### src/rtl/dd_incoming_pipe.sv
// rtl/dd_incoming_pipe.sv - two-stage cumulative/selective ack pipeline for an incoming flow window
//
// Purpose: takes one ack packet per cycle (a cumulative ack plus up to NUM_SACK
// selective acks) together with the flow's current window context. It produces the
// advanced window context, the merged acked bitmap and the counts of newly
// acknowledged slots. Stage 1 advances the window and counts cumulative acks.
// Stage 2 qualifies and merges the selective acks and holds the outputs.
//
// Ports:
//   clk, rst_n                      clock, synchronous active-low reset
//   in_valid / in_ready             input handshake
//   cumulative_ack_in               cumulative ack sequence number
//   sack_in, sack_val_in            selective acks (slot k at [k*W +: W]) and present flags
//   acked_wnd_in                    per-slot acked bitmap of the current window
//   wnd_start_ind_in, wnd_start_in  window start bitmap index / sequence number
//   wnd_size_in                     window size in slots (at most FLOW_WIN_SIZE-1)
//   out_valid / out_ready           output handshake
//   valid_sack_out                  per-slot selective ack accepted flag
//   new_c_acks_cnt, new_s_acks_cnt  newly acked slots by cumulative / selective ack
//   ack_err_out                     cumulative ack beyond the window end
//   acked_wnd_out, wnd_start_ind_out, wnd_start_out   updated window context

module dd_incoming_pipe #(
    parameter int FLOW_WIN_SIZE  = 128,
    parameter int FLOW_WIN_IND_W = 8,
    parameter int FLOW_SEQ_NUM_W = 32,
    parameter int NUM_SACK       = 2
) (
    input  logic                               clk,
    input  logic                               rst_n,
    input  logic                               in_valid,
    output logic                               in_ready,
    input  logic [FLOW_SEQ_NUM_W-1:0]          cumulative_ack_in,
    input  logic [NUM_SACK*FLOW_SEQ_NUM_W-1:0] sack_in,
    input  logic [NUM_SACK-1:0]                sack_val_in,
    input  logic [FLOW_WIN_SIZE-1:0]           acked_wnd_in,
    input  logic [FLOW_WIN_IND_W-1:0]          wnd_start_ind_in,
    input  logic [FLOW_SEQ_NUM_W-1:0]          wnd_start_in,
    input  logic [FLOW_WIN_IND_W-1:0]          wnd_size_in,
    output logic                               out_valid,
    input  logic                               out_ready,
    output logic [NUM_SACK-1:0]                valid_sack_out,
    output logic [FLOW_WIN_IND_W-1:0]          new_c_acks_cnt,
    output logic [FLOW_WIN_IND_W-1:0]          new_s_acks_cnt,
    output logic                               ack_err_out,
    output logic [FLOW_WIN_SIZE-1:0]           acked_wnd_out,
    output logic [FLOW_WIN_IND_W-1:0]          wnd_start_ind_out,
    output logic [FLOW_SEQ_NUM_W-1:0]          wnd_start_out
);

    localparam int LW = FLOW_WIN_IND_W - 1;
    localparam int SW = FLOW_SEQ_NUM_W;
    localparam int IW = FLOW_WIN_IND_W;

    typedef logic [LW-1:0] idx_t;

    // ------------------------------------------------------------------
    // Flow control
    // ------------------------------------------------------------------
    logic s1_valid_q;
    logic s2_valid_q;
    logic s1_advance;

    // Stage 1 may hand its packet on whenever stage 2 is empty or being drained.
    assign s1_advance = !s2_valid_q || out_ready;
    // Gated by rst_n so nothing is accepted while reset is held.
    assign in_ready   = rst_n && (!s1_valid_q || s1_advance);
    assign out_valid  = s2_valid_q;

    // ------------------------------------------------------------------
    // Stage 1: window advance, window mask, cumulative-ack count
    // ------------------------------------------------------------------
    idx_t                ind_in_lo;
    logic [SW-1:0]       size_in_ext;
    logic                s1_err_d;
    logic [SW-1:0]       s1_ws_out_d;
    idx_t                s1_ind_out_d;
    idx_t                s1_new_len;
    logic [FLOW_WIN_SIZE-1:0] s1_win_mask_d;
    logic [IW-1:0]       s1_c_cnt_d;
    idx_t                s1_idx_bias_d;

    logic                s1_err_q;
    logic [SW-1:0]       s1_ws_out_q;
    idx_t                s1_ind_out_q;
    logic [FLOW_WIN_SIZE-1:0] s1_win_mask_q;
    logic [IW-1:0]       s1_c_cnt_q;
    logic [IW-1:0]       s1_size_q;
    idx_t                s1_idx_bias_q;
    logic [FLOW_WIN_SIZE-1:0] s1_acked_q;
    logic [NUM_SACK*SW-1:0]   s1_sack_q;
    logic [NUM_SACK-1:0] s1_sack_val_q;

    // The index MSB is always zero by construction; it is never needed.
    logic unused_ind_msb;
    assign unused_ind_msb = wnd_start_ind_in[FLOW_WIN_IND_W-1];

    assign ind_in_lo   = wnd_start_ind_in[LW-1:0];
    assign size_in_ext = SW'(wnd_size_in);

    always_comb begin
        s1_err_d    = cumulative_ack_in > (wnd_start_in + size_in_ext);
        s1_ws_out_d = wnd_start_in;
        if (!s1_err_d && (cumulative_ack_in > wnd_start_in)) begin
            s1_ws_out_d = cumulative_ack_in;
        end
        // On error or a stale ack the start does not move, so the index stays put
        // and the newly-acked span collapses to zero length.
        s1_ind_out_d  = ind_in_lo + s1_ws_out_d[LW-1:0] - wnd_start_in[LW-1:0];
        s1_new_len    = s1_ind_out_d - ind_in_lo;
        // Folding (ind - start) here lets stage 2 map a sack to its slot with one add.
        s1_idx_bias_d = ind_in_lo - wnd_start_in[LW-1:0];
        s1_win_mask_d = '0;
        s1_c_cnt_d    = '0;
        for (int i = 0; i < FLOW_WIN_SIZE; i++) begin
            // Distance of slot i from the region start, modulo the window size,
            // handles wrap through index 0 for both masks.
            s1_win_mask_d[i] = {1'b0, idx_t'(idx_t'(i) - s1_ind_out_d)} < wnd_size_in;
            if (((idx_t'(i) - ind_in_lo) < s1_new_len) && !acked_wnd_in[i]) begin
                s1_c_cnt_d = s1_c_cnt_d + IW'(1);
            end
        end
    end

    always_ff @(posedge clk) begin
        if (!rst_n) begin
            s1_valid_q    <= 1'b0;
            s1_err_q      <= 1'b0;
            s1_ws_out_q   <= '0;
            s1_ind_out_q  <= '0;
            s1_win_mask_q <= '0;
            s1_c_cnt_q    <= '0;
            s1_size_q     <= '0;
            s1_idx_bias_q <= '0;
            s1_acked_q    <= '0;
            s1_sack_q     <= '0;
            s1_sack_val_q <= '0;
        end else begin
            if (in_ready) begin
                s1_valid_q <= in_valid;
            end
            if (in_ready && in_valid) begin
                s1_err_q      <= s1_err_d;
                s1_ws_out_q   <= s1_ws_out_d;
                s1_ind_out_q  <= s1_ind_out_d;
                s1_win_mask_q <= s1_win_mask_d;
                s1_c_cnt_q    <= s1_c_cnt_d;
                s1_size_q     <= wnd_size_in;
                s1_idx_bias_q <= s1_idx_bias_d;
                s1_acked_q    <= acked_wnd_in;
                s1_sack_q     <= sack_in;
                s1_sack_val_q <= sack_val_in;
            end
        end
    end

    // ------------------------------------------------------------------
    // Stage 2: selective ack qualification and merge
    // ------------------------------------------------------------------
    logic [SW-1:0]       sack_seq [NUM_SACK];
    idx_t                sack_idx [NUM_SACK];
    logic [SW-1:0]       s1_win_end;
    logic [NUM_SACK-1:0] s2_vs_d;
    logic [FLOW_WIN_SIZE-1:0] s2_hit;
    logic [IW-1:0]       s2_s_cnt_d;
    logic [FLOW_WIN_SIZE-1:0] s2_acked_d;

    logic [NUM_SACK-1:0] s2_vs_q;
    logic [IW-1:0]       s2_c_cnt_q;
    logic [IW-1:0]       s2_s_cnt_q;
    logic                s2_err_q;
    logic [FLOW_WIN_SIZE-1:0] s2_acked_q;
    idx_t                s2_ind_q;
    logic [SW-1:0]       s2_ws_q;

    for (genvar k = 0; k < NUM_SACK; k++) begin : g_sack
        assign sack_seq[k] = s1_sack_q[k*SW +: SW];
        assign sack_idx[k] = sack_seq[k][LW-1:0] + s1_idx_bias_q;
    end

    assign s1_win_end = s1_ws_out_q + SW'(s1_size_q);

    always_comb begin
        s2_vs_d    = '0;
        s2_hit     = '0;
        s2_s_cnt_d = '0;
        for (int k = 0; k < NUM_SACK; k++) begin
            s2_vs_d[k] = !s1_err_q && s1_sack_val_q[k]
                         && (sack_seq[k] > s1_ws_out_q) && (sack_seq[k] < s1_win_end)
                         && !s1_acked_q[sack_idx[k]];
            // A repeat of an already accepted lower slot is not counted twice.
            for (int j = 0; j < k; j++) begin
                if (s2_vs_d[j] && (sack_seq[j] == sack_seq[k])) begin
                    s2_vs_d[k] = 1'b0;
                end
            end
            if (s2_vs_d[k]) begin
                s2_hit[sack_idx[k]] = 1'b1;
                s2_s_cnt_d          = s2_s_cnt_d + IW'(1);
            end
        end
        // An erroneous packet leaves the bitmap exactly as it arrived.
        s2_acked_d = s1_err_q ? s1_acked_q : (s1_win_mask_q & (s1_acked_q | s2_hit));
    end

    always_ff @(posedge clk) begin
        if (!rst_n) begin
            s2_valid_q <= 1'b0;
            s2_vs_q    <= '0;
            s2_c_cnt_q <= '0;
            s2_s_cnt_q <= '0;
            s2_err_q   <= 1'b0;
            s2_acked_q <= '0;
            s2_ind_q   <= '0;
            s2_ws_q    <= '0;
        end else if (s1_advance) begin
            s2_valid_q <= s1_valid_q;
            if (s1_valid_q) begin
                s2_vs_q    <= s2_vs_d;
                s2_c_cnt_q <= s1_c_cnt_q;
                s2_s_cnt_q <= s2_s_cnt_d;
                s2_err_q   <= s1_err_q;
                s2_acked_q <= s2_acked_d;
                s2_ind_q   <= s1_ind_out_q;
                s2_ws_q    <= s1_ws_out_q;
            end
        end
    end

    assign valid_sack_out    = s2_vs_q;
    assign new_c_acks_cnt    = s2_c_cnt_q;
    assign new_s_acks_cnt    = s2_s_cnt_q;
    assign ack_err_out       = s2_err_q;
    assign acked_wnd_out     = s2_acked_q;
    assign wnd_start_ind_out = {1'b0, s2_ind_q};
    assign wnd_start_out     = s2_ws_q;

endmodule
### config.mk
export PLATFORM = asap7
export DESIGN_NAME = dd_incoming_pipe
export DESIGN_NICKNAME = d
export VERILOG_FILES = /design/src/rtl/dd_incoming_pipe.sv
export SDC_FILE = /design/constraint.sdc
export NUM_CORES = 2
export LEC_CHECK = 0
export ABC_CLOCK_PERIOD_IN_PS = 11690
export BUFFER_PORTS_ARGS = -buffer_cell BUFx2_ASAP7_75t_R
export CAP_MARGIN = 20
export CELL_PAD_IN_SITES_DETAIL_PLACEMENT = 2
export CELL_PAD_IN_SITES_GLOBAL_PLACEMENT = 2
export CORE_AREA = 1 1 48.6 48.8
export CORNER = TC
export DETAILED_ROUTE_END_ITERATION = 10
export DIE_AREA = 0 0 49.6 49.8
export HOLD_SLACK_MARGIN = 12.0
export PLACE_DENSITY_LB_ADDON = 0.12
export SLEW_MARGIN = 20
export SYNTH_ARGS = -nofsm -noshare
export SYNTH_HDL_FRONTEND = slang
export SYNTH_SLANG_ARGS = --single-unit
### constraint.sdc
# times in ps, capacitances in fF
create_clock -name clk -period 11690 [get_ports clk]
set_clock_uncertainty 10 [all_clocks]
set_input_delay 2338 -clock clk [delete_from_list [all_inputs] [get_ports clk]]
set_output_delay 2338 -clock clk [all_outputs]
set_load 2 [all_outputs]
Word-level counts from Yosys, hierarchy flattened
Index checks and enable logic that the tools add are counted.
{"block": "op_classes", "add_sub_neg": 392, "order_cmp": 266, "n_eq_ne": 1, "muxes": 143, "n_bitwise": 3, "n_reduce_logical": 279}
{"operator": "8-bit by 1-bit adder with 8-bit output, second input constant", "n": 128}
{"operator": "7-bit by 8-bit less-than comparator with 1-bit output", "n": 128}
{"operator": "8-bit 2-to-1 mux", "n": 128}
{"operator": "7-bit less-than comparator", "n": 128}
{"operator": "7-bit subtractor, first input constant", "n": 128}
{"operator": "6-bit by 7-bit subtractor with 7-bit output, first input constant", "n": 64}
{"operator": "128-bit 2-to-1 mux", "n": 3}
{"operator": "128-bit OR", "n": 2}
{"operator": "5-bit by 7-bit subtractor with 7-bit output, first input constant", "n": 32}
{"operator": "1-bit logical AND", "n": 142}
{"operator": "1-bit logical NOT", "n": 134}
{"operator": "128-bit bitwise AND", "n": 1}
{"operator": "32-bit > comparator", "n": 4}
{"operator": "4-bit by 7-bit subtractor with 7-bit output, first input constant", "n": 16}
{"operator": "32-bit by 8-bit adder with 32-bit output", "n": 2}
{"operator": "32-bit less-than comparator", "n": 2}
{"operator": "3-bit by 7-bit subtractor with 7-bit output, first input constant", "n": 8}
{"operator": "32-bit equality test", "n": 1}
{"operator": "32-bit 2-to-1 mux", "n": 1}
{"operator": "1-bit by 7-bit subtractor with 7-bit output, first input constant", "n": 4}
{"operator": "2-bit by 7-bit subtractor with 7-bit output, first input constant", "n": 4}
{"operator": "7-bit adder", "n": 3}
{"operator": "7-bit subtractor", "n": 3}
{"operator": "7-bit by 8-bit less-than comparator with 1-bit output, second input constant", "n": 2}
{"operator": "6 further kinds", "n": 16}
{"block": "totals", "reg_bits": 573, "input_bits": 278, "out_inout_bits": 189}

Longest topological paths before layout
{"block": "logic_depth", "word_depth": 265, "ltp_mapped": 180, "depth_no_buf": 165}

Worst setup path before layout
Ideal clock, no wire load.
{"block": "synth_path", "kind": "input port to flip-flop", "from": "input port wnd_size_in[1]", "to": "register s1_c_cnt_q[5]", "t_arrival_ps": 9465.2, "required_ps": 11660.0, "path_slack_ps": 2194.8, "path_stages": 176, "path_buffers": 18, "cell_sequence": "BUFx2 > INVx1 > FAx1 > MAJx2 > AO211x2 > AND4x2 > BUFx6f > OA211x2 > XNOR2x1 > OR2x2 > AND5x2 > OA211x2 > AOI221x1 > OA21x2 > OAI21x1 > BUFx2 > AO21x1 > FAx1 > (+140 left out) > BUFx3 > NOR3x1 > INVx1 > FAx1 > XNOR2x2 > FAx1 > INVx1 > FAx1 > BUFx2 > AND3x1 > AO21x1 > AO21x1 > NAND2x1 > AND2x2 > OR4x1 > FAx1 > XOR2x1 > AO21x1"}
{"block": "synth_between", "elab_chain_len": 265, "word_cells_on_any_way": 519}
{"item": "from (decl)", "line": "39", "source": "input logic [FLOW_WIN_IND_W-1:0] wnd_size_in,"}
{"item": "32-bit by 8-bit adder with 32-bit output *", "line": "102", "source": "s1_err_d = cumulative_ack_in > (wnd_start_in + size_in_ext);"}
{"item": "32-bit > comparator *", "line": "102"}
{"item": "1-bit logical NOT *", "line": "104", "source": "if (!s1_err_d && (cumulative_ack_in > wnd_start_in)) begin"}
{"item": "1-bit logical AND *", "line": "104"}
{"item": "32-bit 2-to-1 mux *", "line": "104"}
{"item": "via s1_ws_out_d[1]", "line": "76", "source": "logic [SW-1:0] s1_ws_out_d;"}
{"item": "7-bit adder *", "line": "109", "source": "s1_ind_out_d = ind_in_lo + s1_ws_out_d[LW-1:0] - wnd_start_in[LW-1:0];"}
{"item": "7-bit subtractor *", "line": "109"}
{"item": "(+250 left out)"}
{"item": "8-bit by 1-bit adder with 8-bit output", "line": "120", "source": "s1_c_cnt_d = s1_c_cnt_d + IW'(1);"}
{"item": "8-bit 2-to-1 mux", "line": "119", "source": "if (((idx_t'(i) - ind_in_lo) < s1_new_len) && !acked_wnd_in[i]) begin"}
{"item": "8-bit by 1-bit adder with 8-bit output", "line": "120"}
{"item": "8-bit 2-to-1 mux", "line": "119"}
{"item": "8-bit by 1-bit adder with 8-bit output", "line": "120"}
{"item": "8-bit 2-to-1 mux", "line": "119"}
{"item": "8-bit by 1-bit adder with 8-bit output", "line": "120"}
{"item": "8-bit 2-to-1 mux *", "line": "119"}
{"item": "to (signal assigned)", "line": "147", "source": "s1_c_cnt_q <= s1_c_cnt_d;"}
{"item": "to (decl)", "line": "87", "source": "logic [IW-1:0] s1_c_cnt_q;"}
Mark *: on every way through the listed nets, which the timed path passes. The rest lies on a longest branch.
A chain may end at the register's enable or synchronous reset.

Worst setup path in the final report
Same ends and word-level chain as after synthesis.

==> flow_summary.toml <==
[logic_synthesis]
syn_area_per_cell_sq_um = 0.119
yosys_register_bits = 567
ys_warn_count = 1
synth_cell_types = 58
syn_inst = 7783
ys_seq_area_share_pct = 17.9
synth_most_common_cell = "INVx1"
synth-async-reset-ratio_pct = 0
yosysTopAreaCell = "DFFHQNx1"
synth_area_sq_um = 924
synth.top_cells.by_area = "DFFHQNx1 18%, XNOR2x2 12%, MAJx2 7.2%"
synth.top_cell.area_share_pct = 17.9
yosys-top-cells-count = "758 x INVx1, 686 x XNOR2x2, 682 x AO21x1"
ys.flop_type = "DFFHQNx1"

[critical_path]
cp_top_family = "adder cells"
cpMaxStageDelayCell = "FAx1"
max_stage_delay_ps = 176
criticalPathCategory = "primary input to flop"
r2r_slack_ps = 10157
worstSetupEndpointType = "flop"
path_max_fanout = 41
required_ps = 11758
crit_buf_inv = 29
r2r_cells = 40
start_kind = "primary input"
crit_path_frequent_cell = "FAx1"
reg2reg_to = "acked_wnd_out[32]"
cp-startpoint = "wnd_size_in[1]"
r2r_start = "s1_ws_out_q[0]"
arrival_ps = 10466

[timing]
tightest_slew_ps = 291
hold_violations = 0
max_slew_margin_pct = 9.00
postLayoutSetupSlackWorst_ps = 1291
rsz0062_at_grt = "no"
setup_violations = 0
period_minus_slack_ps = 10399
drv_slew = 0
tns_ps = 0
period_share_pct = 89.0
timing.fmax_mhz = 96.2

[die]
num_io_pins = 467
start_util_pct = 40.9
num_rows = 176
coreArea_sq_um = 2260
die_x_microns = 49.6
die_area_sq_um = 2470
die_h_microns = 49.8

[layout]
fin_cells = 8238
n_antenna_cell = 0
fillers = 14400
post-route-cell-area_sq_um = 954
drive_above_1_share_pct = 40.9
area_growth_pct = 3.20
ff_latch_area_sq_um = 165
final_nets = 8153
multi_input_area_sq_um = 681

[drt]
vias = 77100
ant_nets = 0
drt_wl_total_microns = 33300
via_per_inst = 9.36
routedWlPerCell_microns = 4.05
initialDrtViolationCount = 2077
drt_first_pass_iters = 5
drc_errors = 0

[clock_tree]
clk_latency_ps = 97
cts_resized = 0
clk_path_buf_depth = 3
tritoncts = "done"
ctsHoldBuffers = 0
clk_pin_slew_ps = 21
cts-htree-levels = 1
postCtsSetupRepairBufs = 0
numCtsBuffers = 31
root_buffer = "BUFx16f"
cts_sinks = 567

[placed_design]
placed_area_sq_um = 934
placedCellCount = 8174
finalWeightedCongestion = 0.642
dp_hpwl_microns = 26700
port_buffers = 458
place_ws_ps = 1208

[flow_run]
maxCapViolations = 0

[min_path]
min_to = "s1_win_mask_q[75]"
hold_class = "flop to flop"
min_path_cells = 2
min_from = "s1_win_mask_q[75]"

[outcome]
outcome = "completed"

[grt]
grt_start_max_net_pins = 149
grt_pass1_vias = 68100
gr-total-overflow = 0
track_usage_pct = 15.4
grt_pass1_wl_microns = 46100
## registers in the layout, summed over array words and instances, names as in the netlist
| register | count |
|---|---|
| s1_valid_q | 1 |
| s1_err_q | 1 |
| s1_c_cnt_q | 8 |
| new_c_acks_cnt | 8 |
| s1_sack_val_q | 2 |
| s1_ws_out_q | 32 |
| s1_win_mask_q | 128 |
| s1_sack_q | 64 |
| new_s_acks_cnt | 2 |
| s1_acked_q | 128 |
| s1_idx_bias_q | 7 |
| wnd_start_out | 32 |
| s1_size_q | 8 |
| out_valid | 1 |
| valid_sack_out | 2 |
| ack_err_out | 1 |
| acked_wnd_out | 128 |
| s1_ind_out_q | 7 |
| s2_ind_q | 7 |
## final cells by class
class | count | share of cell area (%)
Clock buffer | 49 | 1.66
Clock inverter | 9 | 0.186
Inverter | 760 | 3.50
Multi-Input combinational cell | 5857 | 71.3
Sequential cell | 567 | 17.3
Tap cell | 441 | 1.35
Tie cell | 7 | 0.0321
Timing Repair Buffer | 548 | 4.60
## worst max-delay path by stage
stage                                to  slack [ps]  cells after the start
final                     s1_c_cnt_q[5]        1291                    165
after global routing      s1_c_cnt_q[5]         955                    165
after CTS                 s1_c_cnt_q[5]        1302                    165
after detailed placement  s1_c_cnt_q[5]        1208                    165
after global placement    s1_c_cnt_q[5]        1320                    165
after floorplan           s1_c_cnt_q[5]        2195                    176
## kinds of logic (layout without fill, tap and decap cells)
family / count (synthesis) / count (layout) / share of synthesized area [%]
buf+inv: 1358 / 1366 / 8.48
other cells: 1 / 7 / 0.00473
xor+xnor: 821 / 821 / 14.3
compound gates: 2175 / 2175 / 27.3
fa+ha+maj: 612 / 612 / 9.50
flops: 567 / 567 / 17.9
simple gates: 2249 / 2249 / 22.5
## worst reg2reg max path: cells and delay by family (launching register included)
family                     cells  stage delay [ps]
AOI/OAI and AO/OA              6              256
adders and majority gates     30              968
buffers and inverters          1               24
DFF                            1               75
and+or+nand+nor                3              182
## stage by stage
step                hold slack, ps  utilization, %
finish                        57.9            42.2
CTS                           58.5            42.1
global placement              57.6            41.3
detailed placement            58.3            41.3
global route                  59.9            42.2
floorplan                     55.6               -
## layer usage
| layer | track usage, % | wire length, microns | part of all wire (%) | vias up |
|---|---|---|---|---|
| M6 | 0 | 0 | 0 | 0 |
| M7 | 0 | 0 | 0 | - |
| M5 | 1.84 | 694 | 2.1 | 0 |
| M3 | 32.1 | 16300 | 49 | 4368 |
| M4 | 4.96 | 3480 | 10 | 442 |
| M1 | - | - | - | 27200 |
| M2 | 35.5 | 12800 | 39 | 45100 |
## cell usage in the layout, fill, tap and decap left out, types with 12 or more instances in the layout
master	netlist	routed
NOR3x1	31	31
INVx1	758	755
BUFx3	19	78
OR5x1	54	54
OAI22x1	72	72
OA211x2	319	319
AND3x1	426	426
AO211x2	23	23
AND5x1	49	49
OA222x2	22	22
BUFx24	0	33
NAND2x1	421	421
XNOR2x1	12	12
NAND3x1	34	34
MAJx2	509	509
OA21x2	264	264
AO221x1	206	206
OR2x2	199	199
XOR2x2	117	117
OR4x1	92	92
OA22x2	16	16
AOI21x1	83	83
AO32x1	69	69
AOI221x1	17	17
AO31x2	15	15
AND4x1	71	71
FAx1	103	103
OR3x1	261	261
DFFHQNx1	567	566
AO21x1	682	682
AO22x1	77	77
BUFx2	562	461
NOR2x1	236	236
AOI22x1	22	22
AOI211x1	58	58
AND2x2	351	351
OAI21x1	198	198
XNOR2x2	686	686
Power is left out: the tool's default activity adds up to more than one toggle a clock period on the data nets, which glitch-free logic cannot reach.
